## src/rtl/rom_loader_if.sv

```systemverilog
// Byte-stream input and ROM write-port signals of the boot loader.
// Handshake: a byte transfers on a rising clk edge where in_valid_i and
// in_ready_o are both high; the source holds in_data_i stable while
// in_valid_i is high and in_ready_o is low, and in_ready_o never depends
// on in_valid_i. The write port has no handshake: w_en_o is a one-cycle
// strobe and w_addr_o/w_data_o/w_sel_o are zero whenever w_en_o is low.
interface rom_loader_if;
  logic        in_valid_i;
  logic [7:0]  in_data_i;
  logic        in_ready_o;
  logic        w_en_o;
  logic [31:0] w_addr_o;
  logic [31:0] w_data_o;
  logic [3:0]  w_sel_o;

  // Loader side: consumes the stream, drives the ROM write port.
  modport master (
    input  in_valid_i, in_data_i,
    output in_ready_o, w_en_o, w_addr_o, w_data_o, w_sel_o
  );

  // Environment side: produces the stream, observes the ROM write port.
  modport slave (
    output in_valid_i, in_data_i,
    input  in_ready_o, w_en_o, w_addr_o, w_data_o, w_sel_o
  );
endinterface

```

## src/rtl/rom_loader.sv

```systemverilog
// Boot-time ROM loader: takes a 4-byte little-endian length header followed
// by the payload, packs payload bytes little-endian into 32-bit words and
// issues one byte-masked write per word starting at BASE_ADDR.
module rom_loader #(
  parameter logic [31:0] BASE_ADDR   = 32'h0000_0000,
  parameter int          ROM_DEPTH   = 16384,
  parameter int          TIMEOUT_CYC = 1000000
) (
  input  logic                clk,
  input  logic                rst,
  input  logic                start_i,
  rom_loader_if.master        bus,
  output logic                busy_o,
  output logic                done_o,
  output logic                err_o,
  output logic [2:0]          dbg_state_o
);

  typedef enum logic [2:0] {
    S_IDLE  = 3'd0,
    S_LEN   = 3'd1,
    S_DATA  = 3'd2,
    S_FLUSH = 3'd3,
    S_DONE  = 3'd4,
    S_ERR   = 3'd5
  } state_t;

  // Idle count at which the next idle edge declares a timeout.
  localparam logic [31:0] TO_LAST = 32'(TIMEOUT_CYC - 1);
  localparam logic [31:0] DEPTH   = 32'(ROM_DEPTH);

  state_t      state_q, state_d;
  logic [31:0] len_q;
  logic [1:0]  hdr_cnt_q;
  logic [31:0] byte_cnt_q;
  logic [31:0] word_idx_q;
  logic [31:0] idle_cnt_q;
  logic [31:0] buf_q;
  logic        ovf_q;

  logic        in_ready;
  logic        acc;
  logic [1:0]  lane;
  logic        last_byte;
  logic        word_full;
  logic        in_rom;
  logic        timeout;
  logic [31:0] len_full;
  logic [31:0] merged;
  logic [3:0]  sel_mask;

  assign in_ready  = (state_q == S_LEN) || (state_q == S_DATA);
  assign acc       = bus.in_valid_i & in_ready;
  assign lane      = byte_cnt_q[1:0];
  assign last_byte = (byte_cnt_q + 32'd1) == len_q;
  assign word_full = (lane == 2'd3);
  assign in_rom    = word_idx_q < DEPTH;
  assign timeout   = idle_cnt_q >= TO_LAST;
  assign len_full  = {bus.in_data_i, len_q[23:0]};

  // Current word with the incoming byte dropped into its lane; lanes not yet
  // filled stay zero because the buffer is cleared after every word.
  always_comb begin
    merged = buf_q;
    merged[{lane, 3'b000} +: 8] = bus.in_data_i;
  end

  // Byte enables cover lanes 0..lane of the word being closed.
  always_comb begin
    sel_mask = 4'b0000;
    case (lane)
      2'd0: sel_mask = 4'b0001;
      2'd1: sel_mask = 4'b0011;
      2'd2: sel_mask = 4'b0111;
      2'd3: sel_mask = 4'b1111;
      default: sel_mask = 4'b0000;
    endcase
  end

  // State register.
  always_ff @(posedge clk) begin
    if (rst) state_q <= S_IDLE;
    else     state_q <= state_d;
  end

  // Next-state logic; an idle timeout only fires on an edge without a byte.
  always_comb begin
    state_d = state_q;
    case (state_q)
      S_IDLE, S_DONE, S_ERR: begin
        if (start_i) state_d = S_LEN;
      end
      S_LEN: begin
        if (acc) begin
          if (hdr_cnt_q == 2'd3) state_d = (len_full == 32'd0) ? S_DONE : S_DATA;
        end else if (timeout) begin
          state_d = S_ERR;
        end
      end
      S_DATA: begin
        if (acc) begin
          if (last_byte) state_d = word_full ? S_DONE : S_FLUSH;
        end else if (timeout) begin
          state_d = S_ERR;
        end
      end
      S_FLUSH: state_d = S_DONE;
      default: state_d = S_IDLE;
    endcase
  end

  // Header capture, byte packing, idle counting and the registered write port.
  always_ff @(posedge clk) begin
    if (rst) begin
      len_q          <= '0;
      hdr_cnt_q      <= '0;
      byte_cnt_q     <= '0;
      word_idx_q     <= '0;
      idle_cnt_q     <= '0;
      buf_q          <= '0;
      ovf_q          <= 1'b0;
      bus.w_en_o     <= 1'b0;
      bus.w_addr_o   <= '0;
      bus.w_data_o   <= '0;
      bus.w_sel_o    <= '0;
    end else begin
      bus.w_en_o   <= 1'b0;
      bus.w_addr_o <= '0;
      bus.w_data_o <= '0;
      bus.w_sel_o  <= '0;
      case (state_q)
        S_IDLE, S_DONE, S_ERR: begin
          if (start_i) begin
            len_q      <= '0;
            hdr_cnt_q  <= '0;
            byte_cnt_q <= '0;
            word_idx_q <= '0;
            idle_cnt_q <= '0;
            buf_q      <= '0;
            ovf_q      <= 1'b0;
          end
        end
        S_LEN: begin
          if (acc) begin
            len_q[{hdr_cnt_q, 3'b000} +: 8] <= bus.in_data_i;
            hdr_cnt_q  <= hdr_cnt_q + 2'd1;
            idle_cnt_q <= '0;
          end else begin
            idle_cnt_q <= idle_cnt_q + 32'd1;
          end
        end
        S_DATA: begin
          if (acc) begin
            idle_cnt_q <= '0;
            byte_cnt_q <= byte_cnt_q + 32'd1;
            if (word_full || last_byte) begin
              // Word closes here: full lane 3, or the short tail of the payload.
              buf_q      <= '0;
              word_idx_q <= word_idx_q + 32'd1;
              if (in_rom) begin
                bus.w_en_o   <= 1'b1;
                bus.w_addr_o <= BASE_ADDR + {word_idx_q[29:0], 2'b00};
                bus.w_data_o <= merged;
                bus.w_sel_o  <= sel_mask;
              end else begin
                ovf_q <= 1'b1;
              end
            end else begin
              buf_q <= merged;
            end
          end else begin
            idle_cnt_q <= idle_cnt_q + 32'd1;
          end
        end
        default: ;
      endcase
    end
  end

  assign bus.in_ready_o = in_ready;
  assign busy_o         = (state_q == S_LEN) || (state_q == S_DATA) || (state_q == S_FLUSH);
  assign done_o         = (state_q == S_DONE);
  assign err_o          = (state_q == S_ERR) || ((state_q == S_DONE) && ovf_q);
  assign dbg_state_o    = state_q;

endmodule

```

## src/flat_wrapper.sv

```systemverilog
// flat-port wrapper written by rule: the top's interface ports become plain ports
module rom_loader_flat 
#(
  parameter logic [31:0] BASE_ADDR   = 32'h0000_0000,
  parameter int          ROM_DEPTH   = 16384,
  parameter int          TIMEOUT_CYC = 1000000
)
  (clk, rst, start_i, busy_o, done_o, err_o, dbg_state_o, bus_in_valid_i, bus_in_data_i, bus_in_ready_o, bus_w_en_o, bus_w_addr_o, bus_w_data_o, bus_w_sel_o);
  rom_loader_if bus_i ();
  input  logic clk;
  input  logic rst;
  input  logic start_i;
  output logic busy_o;
  output logic done_o;
  output logic err_o;
  output logic [2:0] dbg_state_o;
  input wire logic [$bits(bus_i.in_valid_i)-1:0] bus_in_valid_i;
  input wire logic [$bits(bus_i.in_data_i)-1:0] bus_in_data_i;
  output wire logic [$bits(bus_i.in_ready_o)-1:0] bus_in_ready_o;
  output wire logic [$bits(bus_i.w_en_o)-1:0] bus_w_en_o;
  output wire logic [$bits(bus_i.w_addr_o)-1:0] bus_w_addr_o;
  output wire logic [$bits(bus_i.w_data_o)-1:0] bus_w_data_o;
  output wire logic [$bits(bus_i.w_sel_o)-1:0] bus_w_sel_o;
  assign bus_i.in_valid_i = bus_in_valid_i;
  assign bus_i.in_data_i = bus_in_data_i;
  assign bus_in_ready_o = bus_i.in_ready_o;
  assign bus_w_en_o = bus_i.w_en_o;
  assign bus_w_addr_o = bus_i.w_addr_o;
  assign bus_w_data_o = bus_i.w_data_o;
  assign bus_w_sel_o = bus_i.w_sel_o;
  rom_loader #(.BASE_ADDR(BASE_ADDR), .ROM_DEPTH(ROM_DEPTH), .TIMEOUT_CYC(TIMEOUT_CYC)) u_core (.clk(clk), .rst(rst), .start_i(start_i), .bus(bus_i), .busy_o(busy_o), .done_o(done_o), .err_o(err_o), .dbg_state_o(dbg_state_o));
endmodule
```

## config.mk

```make
export PLATFORM = asap7
export DESIGN_NAME = rom_loader_flat
export DESIGN_NICKNAME = d
export VERILOG_FILES = /design/src/rtl/rom_loader_if.sv /design/src/rtl/rom_loader.sv /design/src/flat_wrapper.sv
export SDC_FILE = /design/constraint.sdc
export NUM_CORES = 1
export LEC_CHECK = 0
export BUFFER_PORTS_ARGS = -buffer_cell BUFx4_ASAP7_75t_R
export CORE_MARGIN = 1
export CORE_UTILIZATION = 61
export CORNER = BC
export DETAILED_ROUTE_END_ITERATION = 7
export PLACE_DENSITY_LB_ADDON = 0.08
export REMOVE_ABC_BUFFERS = 1
export SLEW_MARGIN = 20
export SYNTH_ARGS = -nofsm -noshare
export SYNTH_HDL_FRONTEND = slang
export SYNTH_SLANG_ARGS = --single-unit
```

## constraint.sdc

```tcl
# times in ps, capacitances in fF
create_clock -name clk -period 390 [get_ports clk]
set_input_delay 58.5 -clock clk [delete_from_list [all_inputs] [get_ports clk]]
set_output_delay 58.5 -clock clk [all_outputs]
set_load 1 [all_outputs]
```

==> impl_results.md, run 1 <==
- Via/cell ratio: 7.79
- Unrepaired setup endpoints after global routing: false
- CTS Root Buffer Type: BUFx4
- Switching share of power: 0.257
- RD Place Congestion: 0.621
- Hold Vio Cnt, Final: 0
- Area grow syn2layout: 10.7%
- Cell mode on critical path: OR5x1
- Sink Count: 233
- Site Rows: 61
- Synthesized area per cell: 0.129 um^2
- CP arrival: 455 ps
- Fillers: 1466
- Synthesized flop and latch total: 233
- Tot Pwr: 0.00201 W
- Max Freq: 2.59 GHz
- Syn Std Cell Area: 168 um^2
- CTS tree: built
- Crit path launch type: flop
- Seq/Total Area, Yosys: 0.405
- Drt pass-1 iters: 4
- Die Height: 18.6 um
- Syn Inst Count: 1304
- Grt ovf: 0
- Slowest cell on crit path: OR5x1
- Routed length on M4: 359 um
- CTS max path bufs: 3
- Hold Slack: 16.9 ps
- Final Slew Violations: 0
- Via count: 12000
- Largest net degree at the start of global routing: 69
- M3 wire length: 1620 um
- DRT M2 WL: 1290 um
- Reg power frac: 0.462
- Unique masters post-synth: 45
- CTS buffer count: 27
- Initial Utilization: 0.616
- Crit. End Element: flop
- Vias in the first global route: 10800
- Max-slew headroom: 0.549
- H-tree levels: 1
- Hold Crit Class: in2reg
- Slowest stage delay, CP: 46 ps
- Slew @ Worst Pin: 144 ps
- First-pass GRT wire length: 5320 um
- Top_reg_cell synth: DFFHQNx1
- # nets final: 1412
- Wire per inst: 2.18 um
- Clock period minus worst slack: 386 ps
- Clock power share: 0.393
- Warnings from Yosys: 1
- Run status: complete, no violations
- Comb pwr share: 0.145
- Fraction of layout cells with a size suffix above 1: 0.329
- Die W: 18.6 um
- Final worst path period share: 0.989
- Reg clk slew, reported paths: 12 ps
- Power Internal: 0.00149 W
- Post-DP HPWL: 2350 um
- Final setup fails: 0
- Leakage: 124 nW
- Psw: 0.000517 W
- Drt total wl: 3360 um
- Final ANT Viol Nets: 0
- DRT iter0 DRCs: 299
- Crit-path cells: OR5x1 -> OR4x2 -> OR5x1 -> BUFx3 -> OAI21x1 -> OA21x2 -> NOR3x1 -> AO31x2 -> AND2x4 -> NAND2x2 -> INVx6 -> OA211x2
- Io pins: 88
- Clock latency on the worst-skew pair: 74 ps
- Crit-path max FO: 46
- Pwr/cell area: 10800 mW/mm^2
- ANT cells: 0
- Die area: 345 um^2
- Worst Path Class, Setup: reg2reg
- Data required time of the worst path: 459 ps
- Clock Skews: 5.55 ps
- Core ar.: 272 um^2
- Async SR Flop Fraction: 0
- VDD IR max: 0.00711 V
- Total GRT Usage: 0.116
- Max-cap violations: 0
- I/O Buffers: 85
- Uppermost layer routed: M5
- Hold_buf cts: 0
- Drc violations: 0
-- sequential cells by signal (all words and copies together) (netlist names) --
| signal | cells |
|---|---|
| u_core.len_q | 32 |
| u_core.hdr_cnt_q | 2 |
| u_core.ovf_q | 1 |
| u_core.bus.w_addr_o | 30 |
| u_core.word_idx_q | 32 |
| u_core.bus.w_en_o | 1 |
| u_core.idle_cnt_q | 32 |
| u_core.dbg_state_o | 3 |
| u_core.byte_cnt_q | 32 |
| u_core.bus.w_data_o | 32 |
| u_core.bus.w_sel_o | 4 |
| u_core.buf_q | 32 |
-- repair_timing --
item / in CTS / in global routing
gates resized for setup: 0 / 5
hold endpoints to repair: 0 / 0
setup buffers: 0 / 2
setup endpoints to repair: 0 / 46
-- worst max-delay path, delay by kind of cell (launching register included) --
| kind | cells | cell delay [ps] |
|---|---|---|
| and+or+nand+nor | 6 | 187 |
| DFF | 1 | 41 |
| AOI/OAI and AO/OA | 4 | 94 |
| buffers and inverters | 2 | 36 |
-- final timing paths --
path | cells after the start | slack (ps) | startpoint | endpoint
worst max-delay path | 12 | 4 | u_core.byte_cnt_q[11]$_SDFFE_PP0P_ | u_core.bus.w_data_o[3]$_SDFF_PP0_
worst min-delay path | 2 | 17 | bus_in_data_i[6] | u_core.len_q[30]$_SDFFE_PP0P_
worst max register to register | 12 | 4 | u_core.byte_cnt_q[11]$_SDFFE_PP0P_ | u_core.bus.w_data_o[3]$_SDFF_PP0_
worst min register to register | 1 | 39 | u_core.buf_q[29]$_SDFFE_PP0P_ | u_core.buf_q[29]$_SDFFE_PP0P_
-- cell families (layout without fill, tap and decap cells) --
family                    after synthesis  after routing  synth area share
and+or+nand+nor                       496            496             0.277
AOI/OAI and AO/OA                     293            293             0.201
buffers and inverters                 246            344            0.0826
DFF                                   233            233             0.405
xor gates and xnor gates               35             35            0.0336
other                                   1             18          0.000261
-- layer usage --
metal / global-route usage / vias to the layer above
M1: - / 4682
M2: 0.284 / 6521
M3: 0.233 / 702
M4: 0.0275 / 102
M5: 0.0209 / 0
M6: 0 / 0
M7: 0 / -
-- power by group through the flow --
stage	clock network (W)	registers [W]	logic, W
after global routing	0.000826	0.000930	0.000304
after global placement	0	0.000958	0.000288
after CTS	0.000796	0.000930	0.000290
after detailed placement	0	0.000958	0.000289
after floorplan	0	0.000959	0.000207
final	0.000790	0.000930	0.000291
-- Yosys cell counts, types with 28 or more instances --
master    count  area share
AND2x2       76       0.040
AO21x1       46       0.024
BUFx2        65       0.028
OR2x2        28       0.015
OA211x2      53       0.037
AND3x1       48       0.025
NAND2x1      77       0.040
INVx1       161       0.042
OR3x1        61       0.032
NOR2x1       77       0.040
OA21x2       74       0.045
DFFHQNx1    233        0.41
OR4x1        57       0.035
-- layout make-up --
cell class / instances / area [um^2] / share of cell area
Clock inverter: 2 / 0.146 / 0.000785
Tap cell: 122 / 3.56 / 0.0192
Sequential cell: 233 / 67.9 / 0.366
Clock buffer: 46 / 7.16 / 0.0386
Inverter: 162 / 7.16 / 0.0386
Timing Repair Buffer: 134 / 13.0 / 0.0703
Tie cell: 18 / 0.787 / 0.00424
Multi-Input combinational cell: 824 / 85.8 / 0.462
-- cells in the final DEF (no fill, tap or decap), types with 6 or more instances in the layout --
| cell | n |
|---|---|
| BUFx2 | 6 |
| OR5x1 | 21 |
| XOR2x2 | 13 |
| BUFx4 | 88 |
| OR2x2 | 28 |
| BUFx12 | 6 |
| OAI21x1 | 26 |
| AO21x1 | 46 |
| BUFx8 | 24 |
| AND2x2 | 76 |
| OR3x1 | 61 |
| BUFx3 | 47 |
| AND3x1 | 48 |
| AOI211x1 | 6 |
| AOI21x1 | 23 |
| BUFx4f | 8 |
| AO32x1 | 19 |
| XNOR2x2 | 21 |
| AND4x1 | 26 |
| TIELOx1 | 18 |
| AO22x1 | 24 |
| NOR2x1 | 77 |
| NAND2x1 | 77 |
| OA21x2 | 74 |
| NOR3x1 | 9 |
| INVx1 | 161 |
| DFFHQNx1 | 233 |
| AND5x1 | 10 |
| OA211x2 | 53 |
| OR4x1 | 55 |
-- stage by stage --
stage          instance area [um^2]  utilization  std cells  worst slack, ps  setup TNS [ps]
6_report                        186        0.682       1541             4.21               0
5_1_grt                         186        0.682       1541            0.404               0
4_1_cts                         185        0.681       1539             3.34               0
3_5_place_dp                    178        0.654       1491            -3.12           -28.8
3_3_place_gp                    178        0.654       1491             2.65               0
2_1_floorplan                   162            -       1237            -82.9           -5742
Power figures use the tool's default switching activity.
==> run 2, diff against run 1 <==
--- a/config.mk
+++ b/config.mk
@@ -5,11 +5,12 @@
 export SDC_FILE = /design/constraint.sdc
 export NUM_CORES = 1
 export LEC_CHECK = 0
-export BUFFER_PORTS_ARGS = -buffer_cell BUFx4_ASAP7_75t_R
+export CAP_MARGIN = 20
 export CORE_MARGIN = 1
-export CORE_UTILIZATION = 61
+export CORE_UTILIZATION = 63
 export CORNER = BC
 export DETAILED_ROUTE_END_ITERATION = 7
+export DONT_BUFFER_PORTS = 1
 export PLACE_DENSITY_LB_ADDON = 0.08
 export REMOVE_ABC_BUFFERS = 1
 export SLEW_MARGIN = 20
==> impl_results.md, run 2 (synthesized netlist as in run 1, its figures left out) <==
- Reg clk slew, reported paths: 12 ps (about the same)
- Core ar.: 263 um^2 (-3.2%)
- Routed length on M4: 390 um (+8.6%)
- Clock period minus worst slack: 385 ps (-0.440 ps)
- DRT iter0 DRCs: 327 (+9.4%)
- H-tree levels: 1 (unchanged)
- First-pass GRT wire length: 5360 um (+0.86%)
- Die area: 335 um^2 (-2.8%)
- Slowest cell on crit path: OR5x1
- Leading cell type in the layout, fill and taps excluded: DFFHQNx1
- Area grow syn2layout: 5.68%
- Max-slew headroom: 0.530 (-0.0181)
- Crit. End Element: flop
- Grt ovf: 0 (unchanged)
- Via count: 11700 (-2.7%)
- Site Rows: 60 (-1.6%)
- Crit path launch type: flop
- Final Slew Violations: 0 (unchanged)
- DRT M2 WL: 1290 um (about the same)
- Die W: 18.3 um (-1.4%)
- Slowest stage delay, CP: 48 ps (+2 ps)
- Final setup fails: 0 (unchanged)
- Data required time of the worst path: 460 ps (about the same)
- CTS tree: built
- Drt pass-1 iters: 4 (unchanged)
- VDD IR max: 0.00625 V (-12%)
- Max Freq: 2.60 GHz (+0.11%)
- Vias in the first global route: 10400 (-3.6%)
- Initial Utilization: 0.637 (+0.0207)
- M3 wire length: 1700 um (+5.2%)
- # nets final: 1341 (-5.0%)
- Via/cell ratio: 7.97 (+2.2%)
- Wire per inst: 2.37 um (+8.6%)
- ANT cells: 0 (unchanged)
- Drt total wl: 3470 um (+3.3%)
- Cells after DPL: 1401 (-6.0%)
- Drc violations: 0 (unchanged)
- Max-cap violations: 0 (unchanged)
- Reg2Reg Depth: 11 (-1)
- Unrepaired setup endpoints after global routing: false
- Io pins: 88 (unchanged)
- Clock Skews: 5.73 ps (+0.187 ps)
- I/O Buffers: 0 (-100%)
- Cell mode on critical path: OR4x1
- Post-DP HPWL: 2280 um (-3.0%)
- Largest net degree at the start of global routing: 69 (unchanged)
- Final ANT Viol Nets: 0 (unchanged)
- Crit-path cells: OR4x1 -> OR4x1 -> OR5x1 -> XNOR2x2 -> OA21x2 -> NOR3x1 -> AO31x2 -> AND2x4 -> NAND2x2 -> INVx5 -> OA211x2
- Total GRT Usage: 0.120 (+0.00447)
- RD Place Congestion: 0.615 (-0.95%)
- Hold path depth: 4 (+2)
- CTS max path bufs: 3 (unchanged)
- Final worst path period share: 0.988 (-0.00113)
- Slew @ Worst Pin: 150 ps (+5.81 ps)
- Non-Filler Instances: 1466 (-4.9%)
- Sink Count: 233 (unchanged)
- Worst Path Class, Setup: reg2reg
- Clock latency on the worst-skew pair: 75 ps (about the same)
- Fraction of layout cells with a size suffix above 1: 0.293 (-0.0356)
- CTS buffer count: 27 (unchanged)
- Crit-path max FO: 46 (unchanged)
- Setup TNS: 0 ps (unchanged)
- Leakage: 115 nW (-6.9%)
- Hold Vio Cnt, Final: 0 (unchanged)
- Die Height: 18.3 um (-1.4%)
- CP arrival: 456 ps (about the same)
- Hold Crit Class: in2reg
- Most frequent cells in the layout: DFFHQNx1 (233), INVx1 (161), NAND2x1 (77), NOR2x1 (77), AND2x2 (76)
- Run status: complete, no violations
- CTS Root Buffer Type: BUFx4
- Pwr/cell area: 10900 mW/mm^2 (+0.26%)
## run 2: final cells by class
cell class,instances,area (um^2)
clock buffer,44,6.33
clock inverter,2,0.190
fill,1420,86.1
inverter,162,7.14
multi-input combinational,824,85.9
sequential,233,67.9
tap,120,3.50
tie,18,0.787
timing repair buffer,63,5.42
## run 2: worst paths after layout
| check | startpoint | to | slack (ps) |
|---|---|---|---|
| worst max-delay path | u_core.byte_cnt_q[16]$_SDFFE_PP0P_ | u_core.bus.w_data_o[1]$_SDFF_PP0_ | 5 |
| worst min-delay path | bus_in_data_i[6] | u_core.buf_q[22]$_SDFFE_PP0P_ | 5 |
| worst max register to register | u_core.byte_cnt_q[16]$_SDFFE_PP0P_ | u_core.bus.w_data_o[1]$_SDFF_PP0_ | 5 |
| worst min register to register | u_core.buf_q[29]$_SDFFE_PP0P_ | u_core.buf_q[29]$_SDFFE_PP0P_ | 39 |
## run 2: per-stage QoR
| step | setup WS [ps] | utilization | cell area [um^2] | hold WS [ps] | total power, W |
|---|---|---|---|---|---|
| 5_1_grt | 1.02 | 0.673 | 177 | 0.451 | 0.00197 |
| 2_1_floorplan | -82.9 | - | 162 | 37.7 | 0.00117 |
| 3_3_place_gp | 8.50 | 0.643 | 169 | 38.5 | 0.00121 |
| 3_5_place_dp | 2.49 | 0.643 | 169 | 38.5 | 0.00121 |
| 6_report | 4.65 | 0.673 | 177 | 5.02 | 0.00192 |
| 4_1_cts | 5.45 | 0.671 | 177 | 0.103 | 0.00193 |
## run 2: critical path, delay by kind of cell (launching register included)
family | cells | cell delay, ps
buffers and inverters | 1 | 18
xor gates and xnor gates | 1 | 27
DFF | 1 | 38
and+or+nand+nor | 6 | 188
AOI/OAI and AO/OA | 3 | 83
## run 2: layer usage
metal | up-vias | part of all wire | GRT usage
M1 | 4539 | - | -
M2 | 6309 | 0.37 | 0.286
M3 | 722 | 0.49 | 0.248
M4 | 107 | 0.11 | 0.0301
M5 | 0 | 0.024 | 0.0214
M6 | 0 | 0 | 0
M7 | - | 0 | 0
## run 2: repair_timing
action                                  CTS  global route
endpoints found under the setup margin    0            34
hold endpoints to repair                 98             5
setup buffers                             0             1
resized for setup                         0             4
hold buffers                             14             4
## run 2: power breakdown
part           switching (W)  internal, W  leakage, nW
Combinational       0.000171    0.0000966         71.7
Sequential         0.0000150     0.000918         38.2
Clock               0.000323     0.000401         5.40
Total               0.000509      0.00142          115
==> run 3, diff against run 2 <==
--- a/config.mk
+++ b/config.mk
@@ -6,14 +6,15 @@
 export NUM_CORES = 1
 export LEC_CHECK = 0
 export CAP_MARGIN = 20
+export CELL_PAD_IN_SITES_DETAIL_PLACEMENT = 1
+export CELL_PAD_IN_SITES_GLOBAL_PLACEMENT = 1
 export CORE_MARGIN = 1
-export CORE_UTILIZATION = 63
+export CORE_UTILIZATION = 51
 export CORNER = BC
 export DETAILED_ROUTE_END_ITERATION = 7
 export DONT_BUFFER_PORTS = 1
 export PLACE_DENSITY_LB_ADDON = 0.08
 export REMOVE_ABC_BUFFERS = 1
-export SLEW_MARGIN = 20
 export SYNTH_ARGS = -nofsm -noshare
 export SYNTH_HDL_FRONTEND = slang
 export SYNTH_SLANG_ARGS = --single-unit
==> constraint.sdc (replaced) <==
# times in ps, capacitances in fF
create_clock -name clk -period 404 [get_ports clk]
set_input_delay 60.6 -clock clk [delete_from_list [all_inputs] [get_ports clk]]
set_output_delay 60.6 -clock clk [all_outputs]
set_load 1 [all_outputs]
==> impl_results.md, run 3 (synthesized netlist as in run 1, its figures left out) <==
- Core ar.: 322 um^2 (+22%)
- Hold path depth: 2 (-2)
- Delay-heaviest family, CP: simple AND/OR/NAND/NOR gates
- Cell mode on critical path: OA211x2
- Run status: complete, no violations
- R2R setup slack: 11 ps (+7 ps)
- Final Util: 0.550 (-0.122)
- CP arrival: 463 ps (+8 ps)
- Data required time of the worst path: 475 ps (+14 ps)
- Sink Count: 233 (unchanged)
- Cells after DPL: 1402 (+0.071%)
- FF+latch area: 67.9 um^2 (unchanged)
- CTS max path bufs: 3 (unchanged)
- CTS buffer count: 28 (+3.7%)
- I/O Buffers: 0 (unchanged)
- Reg-to-reg startpoint: u_core.byte_cnt_q[18]$_SDFFE_PP0P_
- CTS Root Buffer Type: BUFx4
- Hold EP: u_core.idle_cnt_q[15]$_SDFFE_PP0P_
- Hold Crit Class: in2reg
- Reg clk slew, reported paths: 13 ps (about the same)
- Area grow syn2layout: 5.84%
- Hold Vio Cnt, Final: 0 (unchanged)
- CP startpoint: u_core.byte_cnt_q[18]$_SDFFE_PP0P_
- Largest net degree at the start of global routing: 69 (unchanged)
- # nets final: 1327 (-1.0%)
- CTS tree: built
- ANT cells: 0 (unchanged)
- Die W: 20.1 um (+9.9%)
- Final setup fails: 0 (unchanged)
- Post-DP HPWL: 2510 um (+9.9%)
- First-pass GRT wire length: 5840 um (+8.8%)
- Buf+Inv Stages, Crit Path: 1 (unchanged)
- Vias in the first global route: 10800 (+4.1%)
- Io pins: 88 (unchanged)
- Clock Skews: 7.32 ps (+1.58 ps)
- Total GRT Usage: 0.111 (-0.00942)
- Unrepaired setup endpoints after global routing: false
- Fillers: 2222 (+56%)
- Reg2reg end: u_core.bus.w_data_o[3]$_SDFF_PP0_
- Die area: 405 um^2 (+21%)
- Via/cell ratio: 7.93 (-0.49%)
- HP Start: rst
- Drt pass-1 iters: 4 (unchanged)
- Via count: 11600 (-0.42%)
- Wire per inst: 2.59 um (+9.5%)
- Final Slew Violations: 0 (unchanged)
- Slowest stage delay, CP: 53 ps (+5 ps)
- Max-cap violations: 0 (unchanged)
- Final ANT Viol Nets: 0 (unchanged)
- Drt total wl: 3800 um (+9.5%)
- Dpl cell area: 169 um^2 (-0.40%)
- Clock period minus worst slack: 393 ps (+7.45 ps)
- Final worst path period share: 0.972 (-0.0158)
- Grt ovf: 0 (unchanged)
- Slew @ Worst Pin: 208 ps (+57.8 ps)
- Reg2Reg Depth: 11 (unchanged)
- Crit. End Element: flop
- Die Height: 20.1 um (+9.9%)
- H-tree levels: 1 (unchanged)
- Worst Path Class, Setup: reg2reg
- Post-layout instance area: 177 um^2 (+0.15%)
- Clock latency on the worst-skew pair: 76 ps (about the same)
- Max-slew headroom: 0.350 (-0.181)
- Most frequent cells in the layout: DFFHQNx1 (233), INVx1 (161), NAND2x1 (77), NOR2x1 (77), AND2x2 (76)
- Leading cell type in the layout, fill and taps excluded: DFFHQNx1
- Crit path launch type: flop
- RD Place Congestion: 0.602 (-2.0%)
- Crit-path cells: OR4x1 -> OR5x1 -> OR4x2 -> XNOR2x1 -> OA211x2 -> AND5x1 -> AO31x2 -> AND2x4 -> NAND2x2 -> INVx4 -> OA211x2
- Slowest cell on crit path: DFFHQNx1
- Non-Filler Instances: 1467 (+0.068%)
- Area of the multi-input gates: 85.8 um^2 (about the same)
- Drc violations: 0 (unchanged)
- VDD IR max: 0.00327 V (-48%)
- Fraction of layout cells with a size suffix above 1: 0.286 (-0.00732)
- Pwr/cell area: 11100 mW/mm^2 (+2.0%)
- Site Rows: 66 (+10%)
- Leakage: 115 nW (-0.68%)
- DRT iter0 DRCs: 326 (-0.31%)
- Max Freq: 2.55 GHz (-1.9%)
- Crit-path max FO: 46 (unchanged)
- Initial Utilization: 0.520 (-0.117)
run 3: cell count changes in the layout (fill, tap and decap cells not counted), sizes merged:
cell / previous run / this run
INV: 164 / 163
BUF: 107 / 97
run 3: per-layer routing:
layer  track usage  wire length (um)  up-vias  share of wire
M7               0                 0        -              0
M6               0                 0        0              0
M5          0.0199                98        0          0.026
M4          0.0259               359      110          0.094
M3           0.226              1830      568           0.48
M2           0.267              1510     6436           0.40
M1               -                 -     4514              -
run 3: what timing repair did:
item / CTS / global route
hold buffers: 15 / 0
setup endpoints to repair: 0 / 17
hold endpoints to repair: 107 / 0
setup buffers: 0 / 0
resized for setup: 0 / 1
run 3: how the worst max path moves through the flow:
stage,end,depth (start not counted)
after CTS,u_core.bus.w_data_o[3]$_SDFF_PP0_,11
after global placement,u_core.bus.w_data_o[3]$_SDFF_PP0_,11
after detailed placement,u_core.bus.w_data_o[0]$_SDFF_PP0_,11
after global routing,u_core.bus.w_data_o[5]$_SDFF_PP0_,11
final,u_core.bus.w_data_o[3]$_SDFF_PP0_,11
after floorplan,u_core.word_idx_q[2]$_SDFFE_PP0P_,9
run 3: layout make-up:
class | instances | share of cell area
multi-input cells | 824 | 0.484
flip-flops and latches | 233 | 0.383
clock buffers | 49 | 0.0435
inverters | 162 | 0.0402
repair buffers | 48 | 0.0231
well taps | 132 | 0.0217
tie cells | 18 | 0.00444
clock inverters | 1 | 0.000411
run 3: metrics by stage:
stage	hold slack, ps	setup slack (ps)	TNS (ps)	power [W]
floorplan	37.7	-68.9	-4151	0.00113
global placement	38.6	16.5	0	0.00117
detailed placement	38.6	11.4	0	0.00117
CTS	2.90	14.3	0	0.00197
global route	0.265	1.42	0	0.00202
finish	4.80	11.2	0	0.00197
run 3: worst reg2reg max path, stage by stage (launching register included):
cell and delay [ps]:
DFFHQNx1 53, OR4x1 33, OR5x1 46, OR4x2 44, XNOR2x1 18, OA211x2 29
AND5x1 21, AO31x2 20, AND2x4 21, NAND2x2 20, INVx4 24, OA211x2 61
run 3: power breakdown:
part	switching, W	leakage (nW)	internal, W	total [W]
logic	0.000168	69.6	0.0000922	0.000261
clock network	0.000323	6.68	0.000484	0.000807
registers	0.0000134	38.2	0.000886	0.000899
